$ cat config.mk
export PLATFORM = asap7
export DESIGN_NAME = io_input_cond_flat
export DESIGN_NICKNAME = d
export VERILOG_FILES = /design/src/rtl/io_pkg.sv /design/src/rtl/io_input_cond_if.sv /design/src/rtl/debounce_ch.sv /design/src/rtl/io_input_cond.sv /design/src/flat_wrapper.sv
export SDC_FILE = /design/constraint.sdc
export NUM_CORES = 1
export LEC_CHECK = 0
export BUFFER_PORTS_ARGS = -buffer_cell BUFx3_ASAP7_75t_R
export CELL_PAD_IN_SITES_DETAIL_PLACEMENT = 2
export CELL_PAD_IN_SITES_GLOBAL_PLACEMENT = 2
export CORE_UTILIZATION = 45
export CORNER = WC
export CTS_BUF_LIST = BUFx4_ASAP7_75t_R BUFx8_ASAP7_75t_R
export DETAILED_ROUTE_END_ITERATION = 10
export PLACE_DENSITY = 0.95
export SYNTH_ARGS = -nofsm -noshare
export SYNTH_HDL_FRONTEND = slang
export SYNTH_SLANG_ARGS = --single-unit
$ cat constraint.sdc
# times in ps, capacitances in fF
create_clock -name i_clk -period 844 [get_ports i_clk]
set_input_delay 84.4 -clock i_clk [delete_from_list [all_inputs] [get_ports i_clk]]
set_output_delay 84.4 -clock i_clk [all_outputs]
set_load 5 [all_outputs]
$ cat src/rtl/io_pkg.sv
// Shared sizes and the per-button debounce state encoding for the board input conditioner.
package io_pkg;

  localparam int NUM_BTN = 4;
  localparam int NUM_SW  = 32;

  typedef enum logic [1:0] {
    REL     = 2'd0,
    PEND_DN = 2'd1,
    PRS     = 2'd2,
    PEND_UP = 2'd3
  } db_state_e;

endpackage

$ cat src/rtl/io_input_cond_if.sv
// Board-side raw inputs and conditioned outputs bundled between the pins and the CPU IO port.
interface io_input_cond_if;
  import io_pkg::*;

  logic [NUM_SW-1:0]  i_sw_raw;
  logic [NUM_BTN-1:0] i_btn_raw_n;
  logic [NUM_SW-1:0]  o_io_sw;
  logic [NUM_BTN-1:0] o_io_btn;
  logic [NUM_BTN-1:0] o_btn_press;
  logic [NUM_BTN-1:0] o_btn_release;

  modport master (
    output i_sw_raw,
    output i_btn_raw_n,
    input  o_io_sw,
    input  o_io_btn,
    input  o_btn_press,
    input  o_btn_release
  );

  modport slave (
    input  i_sw_raw,
    input  i_btn_raw_n,
    output o_io_sw,
    output o_io_btn,
    output o_btn_press,
    output o_btn_release
  );

endinterface

$ cat src/rtl/debounce_ch.sv
// One push-button channel: invert, synchronize, debounce with a 4-state FSM, emit edge pulses.
module debounce_ch
  import io_pkg::*;
#(
  parameter int DEBOUNCE_CYCLES = 50000,
  parameter int SYNC_STAGES     = 2
) (
  input  logic i_clk,
  input  logic i_rst_n,
  input  logic i_btn_raw_n,
  output logic o_btn,
  output logic o_press,
  output logic o_release
);

  localparam int             CW     = $clog2(DEBOUNCE_CYCLES + 1);
  // The edge that commits a level change is the one that would bring the count to DEBOUNCE_CYCLES.
  localparam logic [CW-1:0]  C_LAST = CW'(DEBOUNCE_CYCLES - 1);

  logic [SYNC_STAGES-1:0] r_sync;
  logic                   w_sync_btn;
  db_state_e              r_state;
  logic [CW-1:0]          r_cnt;
  logic                   r_btn;
  logic                   r_press;
  logic                   r_release;

  always_ff @(posedge i_clk or negedge i_rst_n) begin
    if (!i_rst_n) begin
      r_sync <= '0;
    end else begin
      r_sync <= {r_sync[SYNC_STAGES-2:0], ~i_btn_raw_n};
    end
  end

  assign w_sync_btn = r_sync[SYNC_STAGES-1];

  always_ff @(posedge i_clk or negedge i_rst_n) begin
    if (!i_rst_n) begin
      r_state   <= REL;
      r_cnt     <= '0;
      r_btn     <= 1'b0;
      r_press   <= 1'b0;
      r_release <= 1'b0;
    end else begin
      r_press   <= 1'b0;
      r_release <= 1'b0;
      case (r_state)
        REL: begin
          if (w_sync_btn) begin
            r_state <= PEND_DN;
            r_cnt   <= CW'(1);
          end
        end
        PEND_DN: begin
          if (!w_sync_btn) begin
            r_state <= REL;
            r_cnt   <= '0;
          end else if (r_cnt >= C_LAST) begin
            r_state <= PRS;
            r_cnt   <= '0;
            r_btn   <= 1'b1;
            r_press <= 1'b1;
          end else begin
            r_cnt <= r_cnt + CW'(1);
          end
        end
        PRS: begin
          if (!w_sync_btn) begin
            r_state <= PEND_UP;
            r_cnt   <= CW'(1);
          end
        end
        PEND_UP: begin
          if (w_sync_btn) begin
            r_state <= PRS;
            r_cnt   <= '0;
          end else if (r_cnt >= C_LAST) begin
            r_state   <= REL;
            r_cnt     <= '0;
            r_btn     <= 1'b0;
            r_release <= 1'b1;
          end else begin
            r_cnt <= r_cnt + CW'(1);
          end
        end
        default: begin
          r_state <= REL;
          r_cnt   <= '0;
          r_btn   <= 1'b0;
        end
      endcase
    end
  end

  assign o_btn     = r_btn;
  assign o_press   = r_press;
  assign o_release = r_release;

endmodule

$ cat src/rtl/io_input_cond.sv
// Board input conditioner: synchronizes switches and debounces active-low push-buttons for the CPU.
module io_input_cond
  import io_pkg::*;
#(
  parameter int DEBOUNCE_CYCLES = 50000,
  parameter int SYNC_STAGES     = 2
) (
  input  logic            i_clk,
  input  logic            i_rst_n,
  io_input_cond_if.slave  io
);

  generate
    if (DEBOUNCE_CYCLES < 1 || SYNC_STAGES < 2) begin : g_bad_params
      $error("io_input_cond: DEBOUNCE_CYCLES must be >= 1 and SYNC_STAGES >= 2");
    end
  endgenerate

  logic [NUM_SW-1:0]  r_sw_sync [SYNC_STAGES];
  logic [NUM_BTN-1:0] w_btn;
  logic [NUM_BTN-1:0] w_press;
  logic [NUM_BTN-1:0] w_release;

  // Switches are level-only: synchronized but deliberately not debounced.
  always_ff @(posedge i_clk or negedge i_rst_n) begin
    if (!i_rst_n) begin
      for (int unsigned k = 0; k < SYNC_STAGES; k++) begin
        r_sw_sync[k] <= '0;
      end
    end else begin
      r_sw_sync[0] <= io.i_sw_raw;
      for (int unsigned k = 1; k < SYNC_STAGES; k++) begin
        r_sw_sync[k] <= r_sw_sync[k-1];
      end
    end
  end

  for (genvar g = 0; g < NUM_BTN; g++) begin : g_ch
    debounce_ch #(
      .DEBOUNCE_CYCLES (DEBOUNCE_CYCLES),
      .SYNC_STAGES     (SYNC_STAGES)
    ) u_ch (
      .i_clk       (i_clk),
      .i_rst_n     (i_rst_n),
      .i_btn_raw_n (io.i_btn_raw_n[g]),
      .o_btn       (w_btn[g]),
      .o_press     (w_press[g]),
      .o_release   (w_release[g])
    );
  end

  assign io.o_io_sw       = r_sw_sync[SYNC_STAGES-1];
  assign io.o_io_btn      = w_btn;
  assign io.o_btn_press   = w_press;
  assign io.o_btn_release = w_release;

endmodule

$ cat src/flat_wrapper.sv
// flat-port wrapper written by rule: the top's interface ports become plain ports
module io_input_cond_flat import io_pkg::*;
#(
  parameter int DEBOUNCE_CYCLES = 50000,
  parameter int SYNC_STAGES     = 2
)
  (i_clk, i_rst_n, io_i_sw_raw, io_i_btn_raw_n, io_o_io_sw, io_o_io_btn, io_o_btn_press, io_o_btn_release);
  io_input_cond_if io_i ();
  input  logic i_clk;
  input  logic i_rst_n;
  input wire logic [$bits(io_i.i_sw_raw)-1:0] io_i_sw_raw;
  input wire logic [$bits(io_i.i_btn_raw_n)-1:0] io_i_btn_raw_n;
  output wire logic [$bits(io_i.o_io_sw)-1:0] io_o_io_sw;
  output wire logic [$bits(io_i.o_io_btn)-1:0] io_o_io_btn;
  output wire logic [$bits(io_i.o_btn_press)-1:0] io_o_btn_press;
  output wire logic [$bits(io_i.o_btn_release)-1:0] io_o_btn_release;
  assign io_i.i_sw_raw = io_i_sw_raw;
  assign io_i.i_btn_raw_n = io_i_btn_raw_n;
  assign io_o_io_sw = io_i.o_io_sw;
  assign io_o_io_btn = io_i.o_io_btn;
  assign io_o_btn_press = io_i.o_btn_press;
  assign io_o_btn_release = io_i.o_btn_release;
  io_input_cond #(.DEBOUNCE_CYCLES(DEBOUNCE_CYCLES), .SYNC_STAGES(SYNC_STAGES)) u_core (.i_clk(i_clk), .i_rst_n(i_rst_n), .io(io_i));
endmodule
==> results of run 1 <==
==> registers in the layout (all words and copies together) (netlist names) <==
signal	cells
u_core.g_ch.u_ch.o_btn	4
u_core.g_ch.u_ch.o_press	4
u_core.g_ch.u_ch.o_release	4
u_core.g_ch.u_ch.r_cnt	64
u_core.g_ch.u_ch.r_state	8
u_core.g_ch.u_ch.r_sync	8
u_core.io.o_io_sw	32
u_core.r_sw_sync	32
==> area by class of cell <==
type / instances / area, sq um
fillers: 1492 / 104
flip-flops and latches: 156 / 59.1
multi-input cells: 335 / 35.2
repair buffers: 155 / 12.6
tie cells: 156 / 6.82
inverters: 152 / 6.65
clock buffers: 21 / 3.46
well taps: 112 / 3.27
clock inverters: 11 / 0.831
==> layer usage <==
metal	GRT usage [%]	routed length (um)	share of wire, %	up-vias
M7	0	0	0	-
M5	2.12	47	2.0	0
M1	-	-	-	2694
M2	20.2	825	35	4206
M3	21.9	1300	55	375
M4	3.40	202	8.5	52
M6	0	0	0	0
==> cell families after synthesis <==
family / Yosys count / synth area share [%]
other cells: 1 / 0.0410
buf+inv: 225 / 11.5
xor+xnor: 7 / 1.07
simple gates: 183 / 16.2
flops: 156 / 55.5
compound gates: 145 / 15.7
==> power by group through the flow <==
stage               sequential [W]  clock (W)  combinational, W
global placement          0.000133          0         0.0000331
floorplan                 0.000130          0         0.0000267
CTS                       0.000130   0.000130         0.0000384
detailed placement        0.000133          0         0.0000337
finish                    0.000130   0.000129         0.0000390
global route              0.000131   0.000135         0.0000414
==> critical path, delay by kind of cell (launching register included) <==
family          cells  cell delay (ps)
compound gates      2              152
simple gates        3              285
flops               1              131
==> synthesized netlist by cell type <==
cell type	number	area [sq um]
NAND3x1	1	0.160
AO21x1	35	3.06
AO32x1	11	1.28
AND2x2	19	1.66
AO31x2	1	0.233
AND3x1	16	1.40
BUFx6f	3	0.437
OAI22x1	3	0.437
NOR2x1	37	3.24
BUFx2	67	4.88
OA21x2	23	2.35
XNOR2x2	4	0.642
NOR3x1	2	0.321
AND4x1	25	2.55
OR2x2	18	1.57
INVx1	152	6.65
AO221x1	20	2.92
OA31x2	1	0.219
BUFx3	3	0.262
OAI21x1	22	2.57
OR4x1	19	1.94
TIEHIx1	1	0.0437
NAND2x1	9	0.787
OR3x1	23	2.01
XNOR2x1	1	0.175
AO22x1	5	0.656
DFFASRHQNx1	156	59.1
AOI211x1	2	0.350
OA211x2	8	0.933
AOI22x1	2	0.292
OR5x1	10	1.17
XOR2x2	2	0.321
OA22x2	2	0.292
AOI21x1	10	1.17
AND5x1	4	0.467
==> stage by stage <==
step / total power, W / setup slack, ps / instance area, sq um / utilization [%] / hold WS [ps]
floorplan: 0.000157 / 365 / 113 / - / 56.2
global placement: 0.000166 / 281 / 118 / 51.0 / 67.2
detailed placement: 0.000167 / 270 / 118 / 51.0 / 68.4
CTS: 0.000299 / 260 / 128 / 55.2 / 10.6
global route: 0.000307 / 243 / 128 / 55.2 / 8.33
finish: 0.000298 / 258 / 128 / 55.2 / 14.5
==> path summary, 6_finish.rpt <==
path / to / start / slack (ps) / cells past startpoint
max reg2reg: u_core.g_ch[1].u_ch.r_cnt[8] / u_core.g_ch[1].u_ch.r_cnt[0] / 258 / 5
min in group asynchronous: u_core.g_ch[3].u_ch.r_sync[0] / i_rst_n / 19 / 2
max in group asynchronous: u_core.g_ch[0].u_ch.r_state[1] / i_rst_n / 604 / 3
min: u_core.g_ch[0].u_ch.r_sync[0] / io_i_btn_raw_n[0] / 15 / 4
max: u_core.g_ch[1].u_ch.r_cnt[8] / u_core.g_ch[1].u_ch.r_cnt[0] / 258 / 5
min reg2reg: u_core.io.o_io_sw[10] / u_core.r_sw_sync[42] / 62 / 1
==> what timing repair did <==
action	CTS	global route
hold endpoints to repair	53	0
hold buffers	73	0
resized for setup	0	0
setup buffers	0	0
==> reports/qor.csv, run 1 <==
stage,metric,value,unit
status,status,"complete, no violations",
power_and_ir_drop,Leak,1210,nW
sta,Worst Max-Slew Pin Slew,240,ps
worst_setup_path,critical path required time,949,ps
floorplan,I/O pin count,82,
sta,Final Max Tran Viols,0,
cells_and_area,most frequent cells in the layout,"DFFASRHQNx1 (156), TIEHIx1 (156), INVx1 (152), BUFx3 (80), BUFx2 (73)",
yosys,YS warnings,1,
yosys,"flops & latches, synth",156,
min_path,worst hold path type,in -> reg,
global_routing,vias in the first global route,7315,
run,Max Cap Viol,0,
detailed_routing,routed vias/inst,6.67,
floorplan,die area,302,sq um
clock_network,worst skew pair latency,117,ps
detailed_routing,Pre-antenna DRT Iters,4,
worst_setup_path,Worst path slowest cell,DFFASRHQNx1,
cells_and_area,Final #Nets,1011,
sta,setup TNS,0,ps
clock_network,clock sinks,156,
sta,fin crit period,586,ps
detailed_routing,remaining antenna violation count after routing,0,
placement,I/O Buffers,81,
power_and_ir_drop,sw frac,30.8,%
cells_and_area,share of post-route cells with drive strength above 1,26.9,%
power_and_ir_drop,sequential fraction of design power,43.7,%
clock_network,clk root buf,BUFx4,
placement,hpwl dp,1490,um
floorplan,Rows,56,
worst_setup_path,CP cell instances,"OR4x1, OR5x1, AO21x1, AND2x2, AO221x1",
clock_network,maximum clock insertion buffer count,2,
detailed_routing,DRC violations left,0,
sta,Final Setup Violations,0,
global_routing,grt ovf,0,
yosys,Gate Count Post-Synth,717,
floorplan,Die Y,17.4,um
floorplan,Core ar.,232,sq um
detailed_routing,routed wire length,2380,um
detailed_routing,via count,7327,
power_and_ir_drop,Psw,0.0000919,W
worst_setup_path,Critical Path Sink Type,register,
worst_setup_path,Worst Setup Path Type,reg -> reg,
sta,Tcrit/Tclk final,69.4,%
yosys,syn_area_per_cell,0.149,sq um
cells_and_area,synth-to-layout area growth,20.0,%
detailed_routing,Initial DRC Count,168,
power_and_ir_drop,clock group share of total power,43.2,%
placement,placed insts,993,
worst_setup_path,crit path max fanout,18,
worst_setup_path,Critical Path Max Stage Delay,131,ps
sta,fmax,1.71,GHz
sta,Max-slew headroom,25.0,%
clock_network,clk slew on worst S/H paths,27,ps
cells_and_area,n_diodes,0,
yosys,cell area after synthesis,107,sq um
worst_setup_path,critical path arrival,690,ps
yosys,register area share after synthesis,55.5,%
power_and_ir_drop,Pint,0.000205,W
global_routing,Tot GR Track Use,9.80,%
floorplan,Chip Width,17.4,um
power_and_ir_drop,Max VDD drop,0.905,mV
power_and_ir_drop,PD cells,2330,nW/um^2
worst_setup_path,Worst Setup Start Kind,register,
sta,Fin. Hold Viols,0,
sta,Fin Clk Skew,8.43,ps
placement,RePlAce Congestion,0.562,
power_and_ir_drop,Gate power share,13.1,%
cells_and_area,Layout Cells excl Fill,1098,
detailed_routing,Avg WL per Cell,2.16,um
clock_network,TritonCTS clock tree,done,
floorplan,initial core utilization,46.0,%
global_routing,pin count of the biggest net entering global routing,89,
yosys,post-synth cell types,35,
sta,RSZ-0062 raised after global routing,no,
clock_network,H-tree levels,4,
clock_network,total CTS buffers,17,
global_routing,first-pass GRT wire length,3820,um
Power figures use the tool's default switching activity.
==> run 2, diff against run 1 <==
--- a/config.mk
+++ b/config.mk
@@ -8,11 +8,11 @@
 export BUFFER_PORTS_ARGS = -buffer_cell BUFx3_ASAP7_75t_R
 export CELL_PAD_IN_SITES_DETAIL_PLACEMENT = 2
 export CELL_PAD_IN_SITES_GLOBAL_PLACEMENT = 2
-export CORE_UTILIZATION = 45
+export CORE_UTILIZATION = 42
 export CORNER = WC
 export CTS_BUF_LIST = BUFx4_ASAP7_75t_R BUFx8_ASAP7_75t_R
 export DETAILED_ROUTE_END_ITERATION = 10
-export PLACE_DENSITY = 0.95
+export PLACE_DENSITY = 0.92
 export SYNTH_ARGS = -nofsm -noshare
 export SYNTH_HDL_FRONTEND = slang
 export SYNTH_SLANG_ARGS = --single-unit
==> constraint.sdc (replaced) <==
# times in ps, capacitances in fF
create_clock -name i_clk -period 570 [get_ports i_clk]
set_input_delay 57 -clock i_clk [delete_from_list [all_inputs] [get_ports i_clk]]
set_output_delay 57 -clock i_clk [all_outputs]
set_load 5 [all_outputs]
==> run 2 against run 1 <==
Final cell count rose by 4.7%. Largest cell class unchanged. First-iteration DRC count decreased by 32%. Setup slack lost 170 ps. Final area grew 3.3%. Register-to-register slack worse by 170 ps. Count of clock-buffer cells in the layout shrank 1. Clock power increased by 55%. Power grew 53%. Via count up 3.6%. Critical path depth is 1 higher.
==> reports/qor.csv, run 2 (synthesis gave the netlist of run 1 again) <==
stage,metric,value,unit
status,status,"complete, no violations",
cells_and_area,n_diodes,0,
clock_network,H-tree levels,4,
floorplan,Die Y,17.9,um
cells_and_area,Final #Nets,1059,
cells_and_area,synth-to-layout area growth,23.9,%
clock_network,maximum clock insertion buffer count,2,
detailed_routing,Pre-antenna DRT Iters,4,
floorplan,Core ar.,249,sq um
sta,Final Setup Violations,0,
sta,setup TNS,0,ps
sta,Worst Max-Slew Pin Slew,199,ps
detailed_routing,via count,7590,
floorplan,I/O pin count,82,
global_routing,vias in the first global route,7533,
global_routing,grt ovf,0,
global_routing,Top Usage Layer GRT,M3,
worst_setup_path,critical path required time,677,ps
detailed_routing,remaining antenna violation count after routing,0,
clock_network,total CTS buffers,17,
global_routing,grt M3 use,22.7,%
sta,Fin. Hold Viols,0,
worst_setup_path,FF-to-FF Start,u_core.g_ch[1].u_ch.r_cnt[2],
worst_setup_path,CP bufs+invs,1,
power_and_ir_drop,PD cells,3450,nW/um^2
sta,fin crit period,485,ps
sta,RSZ-0062 raised after global routing,no,
worst_setup_path,critical path arrival,592,ps
detailed_routing,routed wire length,2570,um
clock_network,clk root buf,BUFx4,
sta,fmax,2.06,GHz
worst_setup_path,RR Endpoint,u_core.g_ch[1].u_ch.r_cnt[1],
cells_and_area,multi-input logic area,35.2,sq um
worst_setup_path,crit path max fanout,11,
floorplan,Chip Width,17.9,um
worst_setup_path,CP cell instances,"OR4x1, OR5x1, AO21x1, BUFx2, AND4x1, AO221x1",
sta,Max-slew headroom,37.8,%
cells_and_area,Biggest register,u_core.g_ch.u_ch.r_cnt,
worst_setup_path,Worst Setup Path Type,reg -> reg,
placement,hpwl dp,1500,um
floorplan,Rows,58,
min_path,worst hold path type,in -> async,
worst_setup_path,R2R depth,6,
sta,Final Max Tran Viols,0,
sta,Fin Clk Skew,8.64,ps
global_routing,pin count of the biggest net entering global routing,67,
power_and_ir_drop,Leak,1260,nW
global_routing,M2 Track Usage GR,20.4,%
sta,Tcrit/Tclk final,85.1,%
floorplan,initial core utilization,42.9,%
global_routing,first-pass GRT wire length,4070,um
clock_network,clk slew on worst S/H paths,30,ps
run,Max Cap Viol,0,
clock_network,clock sinks,156,
placement,RePlAce Congestion,0.553,
worst_setup_path,Reg2Reg Setup Slack,85,ps
clock_network,worst skew pair latency,118,ps
floorplan,die area,321,sq um
global_routing,M4 usage,2.75,%
worst_setup_path,Worst Setup Start Kind,register,
worst_setup_path,"CP delay by family, top",simple AND/OR/NAND/NOR gates,
placement,Post-DP Area,119,sq um
detailed_routing,Initial DRC Count,114,
cells_and_area,most frequent cells in the layout,"DFFASRHQNx1 (156), TIEHIx1 (156), INVx1 (152), BUFx2 (119), BUFx3 (80)",
cells_and_area,fillers,1639,
cells_and_area,Storage cell area,59.1,sq um
worst_setup_path,Worst path slowest cell,DFFASRHQNx1,
detailed_routing,DRC violations left,0,
detailed_routing,routed vias/inst,6.60,
power_and_ir_drop,Max VDD drop,1.31,mV
placement,I/O Buffers,81,
detailed_routing,Avg WL per Cell,2.24,um
cells_and_area,max reg flops,64,
cells_and_area,share of post-route cells with drive strength above 1,30.3,%
worst_setup_path,Critical Path Max Stage Delay,114,ps
global_routing,Tot GR Track Use,9.91,%
worst_setup_path,Critical Path Sink Type,register,
cells_and_area,design area,132,sq um
clock_network,TritonCTS clock tree,done,
run 2: changes by cell type in the layout (fill, tap and decap cells not counted):
cell          delta
INVx6            +2
BUFx8            +2
BUFx4            -2
BUFx5            +1
INVx5            +1
INVx2            -2
INVx3            +1
BUFx2           +46
INVx4            -2
CKINVDCx5p33     +1
run 2: what timing repair did:
action                    CTS  global route
setup buffers               0             0
hold buffers              110             1
hold endpoints to repair  102             6
run 2: per-layer routing:
| metal | part of all wire (%) | wire (um) | vias up |
|---|---|---|---|
| M7 | 0 | 0 | - |
| M6 | 0 | 0 | 0 |
| M5 | 1.7 | 44 | 0 |
| M4 | 7.0 | 180 | 56 |
| M3 | 56 | 1430 | 331 |
| M2 | 36 | 914 | 4414 |
| M1 | - | - | 2789 |
run 2: layout make-up:
type | count | area share [%]
multi-input cells | 335 | 26.6
inverters | 152 | 5.03
clock inverters | 12 | 0.960
tie cells | 156 | 5.17
well taps | 116 | 2.56
clock buffers | 20 | 2.59
flip-flops and latches | 156 | 44.8
repair buffers | 203 | 12.3
run 2: worst max path at each step:
stage,startpoint,endpoint,slack (ps),cells after the start
after floorplan,u_core.g_ch[1].u_ch.r_cnt[0],u_core.g_ch[1].u_ch.o_btn,91,8
after global placement,u_core.g_ch[3].u_ch.r_sync[1],u_core.g_ch[3].u_ch.r_cnt[9],105,5
after detailed placement,u_core.g_ch[0].u_ch.r_cnt[0],u_core.g_ch[0].u_ch.r_cnt[14],97,5
after CTS,u_core.g_ch[0].u_ch.r_cnt[0],u_core.g_ch[0].u_ch.r_cnt[14],87,5
after global routing,u_core.g_ch[3].u_ch.r_sync[1],u_core.g_ch[3].u_ch.r_cnt[2],68,5
final,u_core.g_ch[1].u_ch.r_cnt[2],u_core.g_ch[1].u_ch.r_cnt[1],85,6
run 2: report_power, final:
group / internal [W] / switching (W)
clock network: 0.0000992 / 0.000101
logic: 0.0000271 / 0.0000359
registers: 0.000183 / 0.00000812
total: 0.000309 / 0.000145
run 2: per-stage QoR:
stage	hold slack (ps)	setup WS [ps]	total power (W)	utilization, %	cells
global route	6.85	67.6	0.000469	53.1	1150
detailed placement	61.7	97.2	0.000247	47.9	1007
floorplan	28.8	90.9	0.000232	-	872
global placement	61.6	105	0.000245	47.9	1007
finish	10.5	85.0	0.000455	53.1	1150
CTS	0.866	87.0	0.000455	53.1	1149
run 2: tightest hold or removal path: stages:
cell    delay (ps)
BUFx2           19
BUFx2           24
BUFx6f          24
BUFx8           53
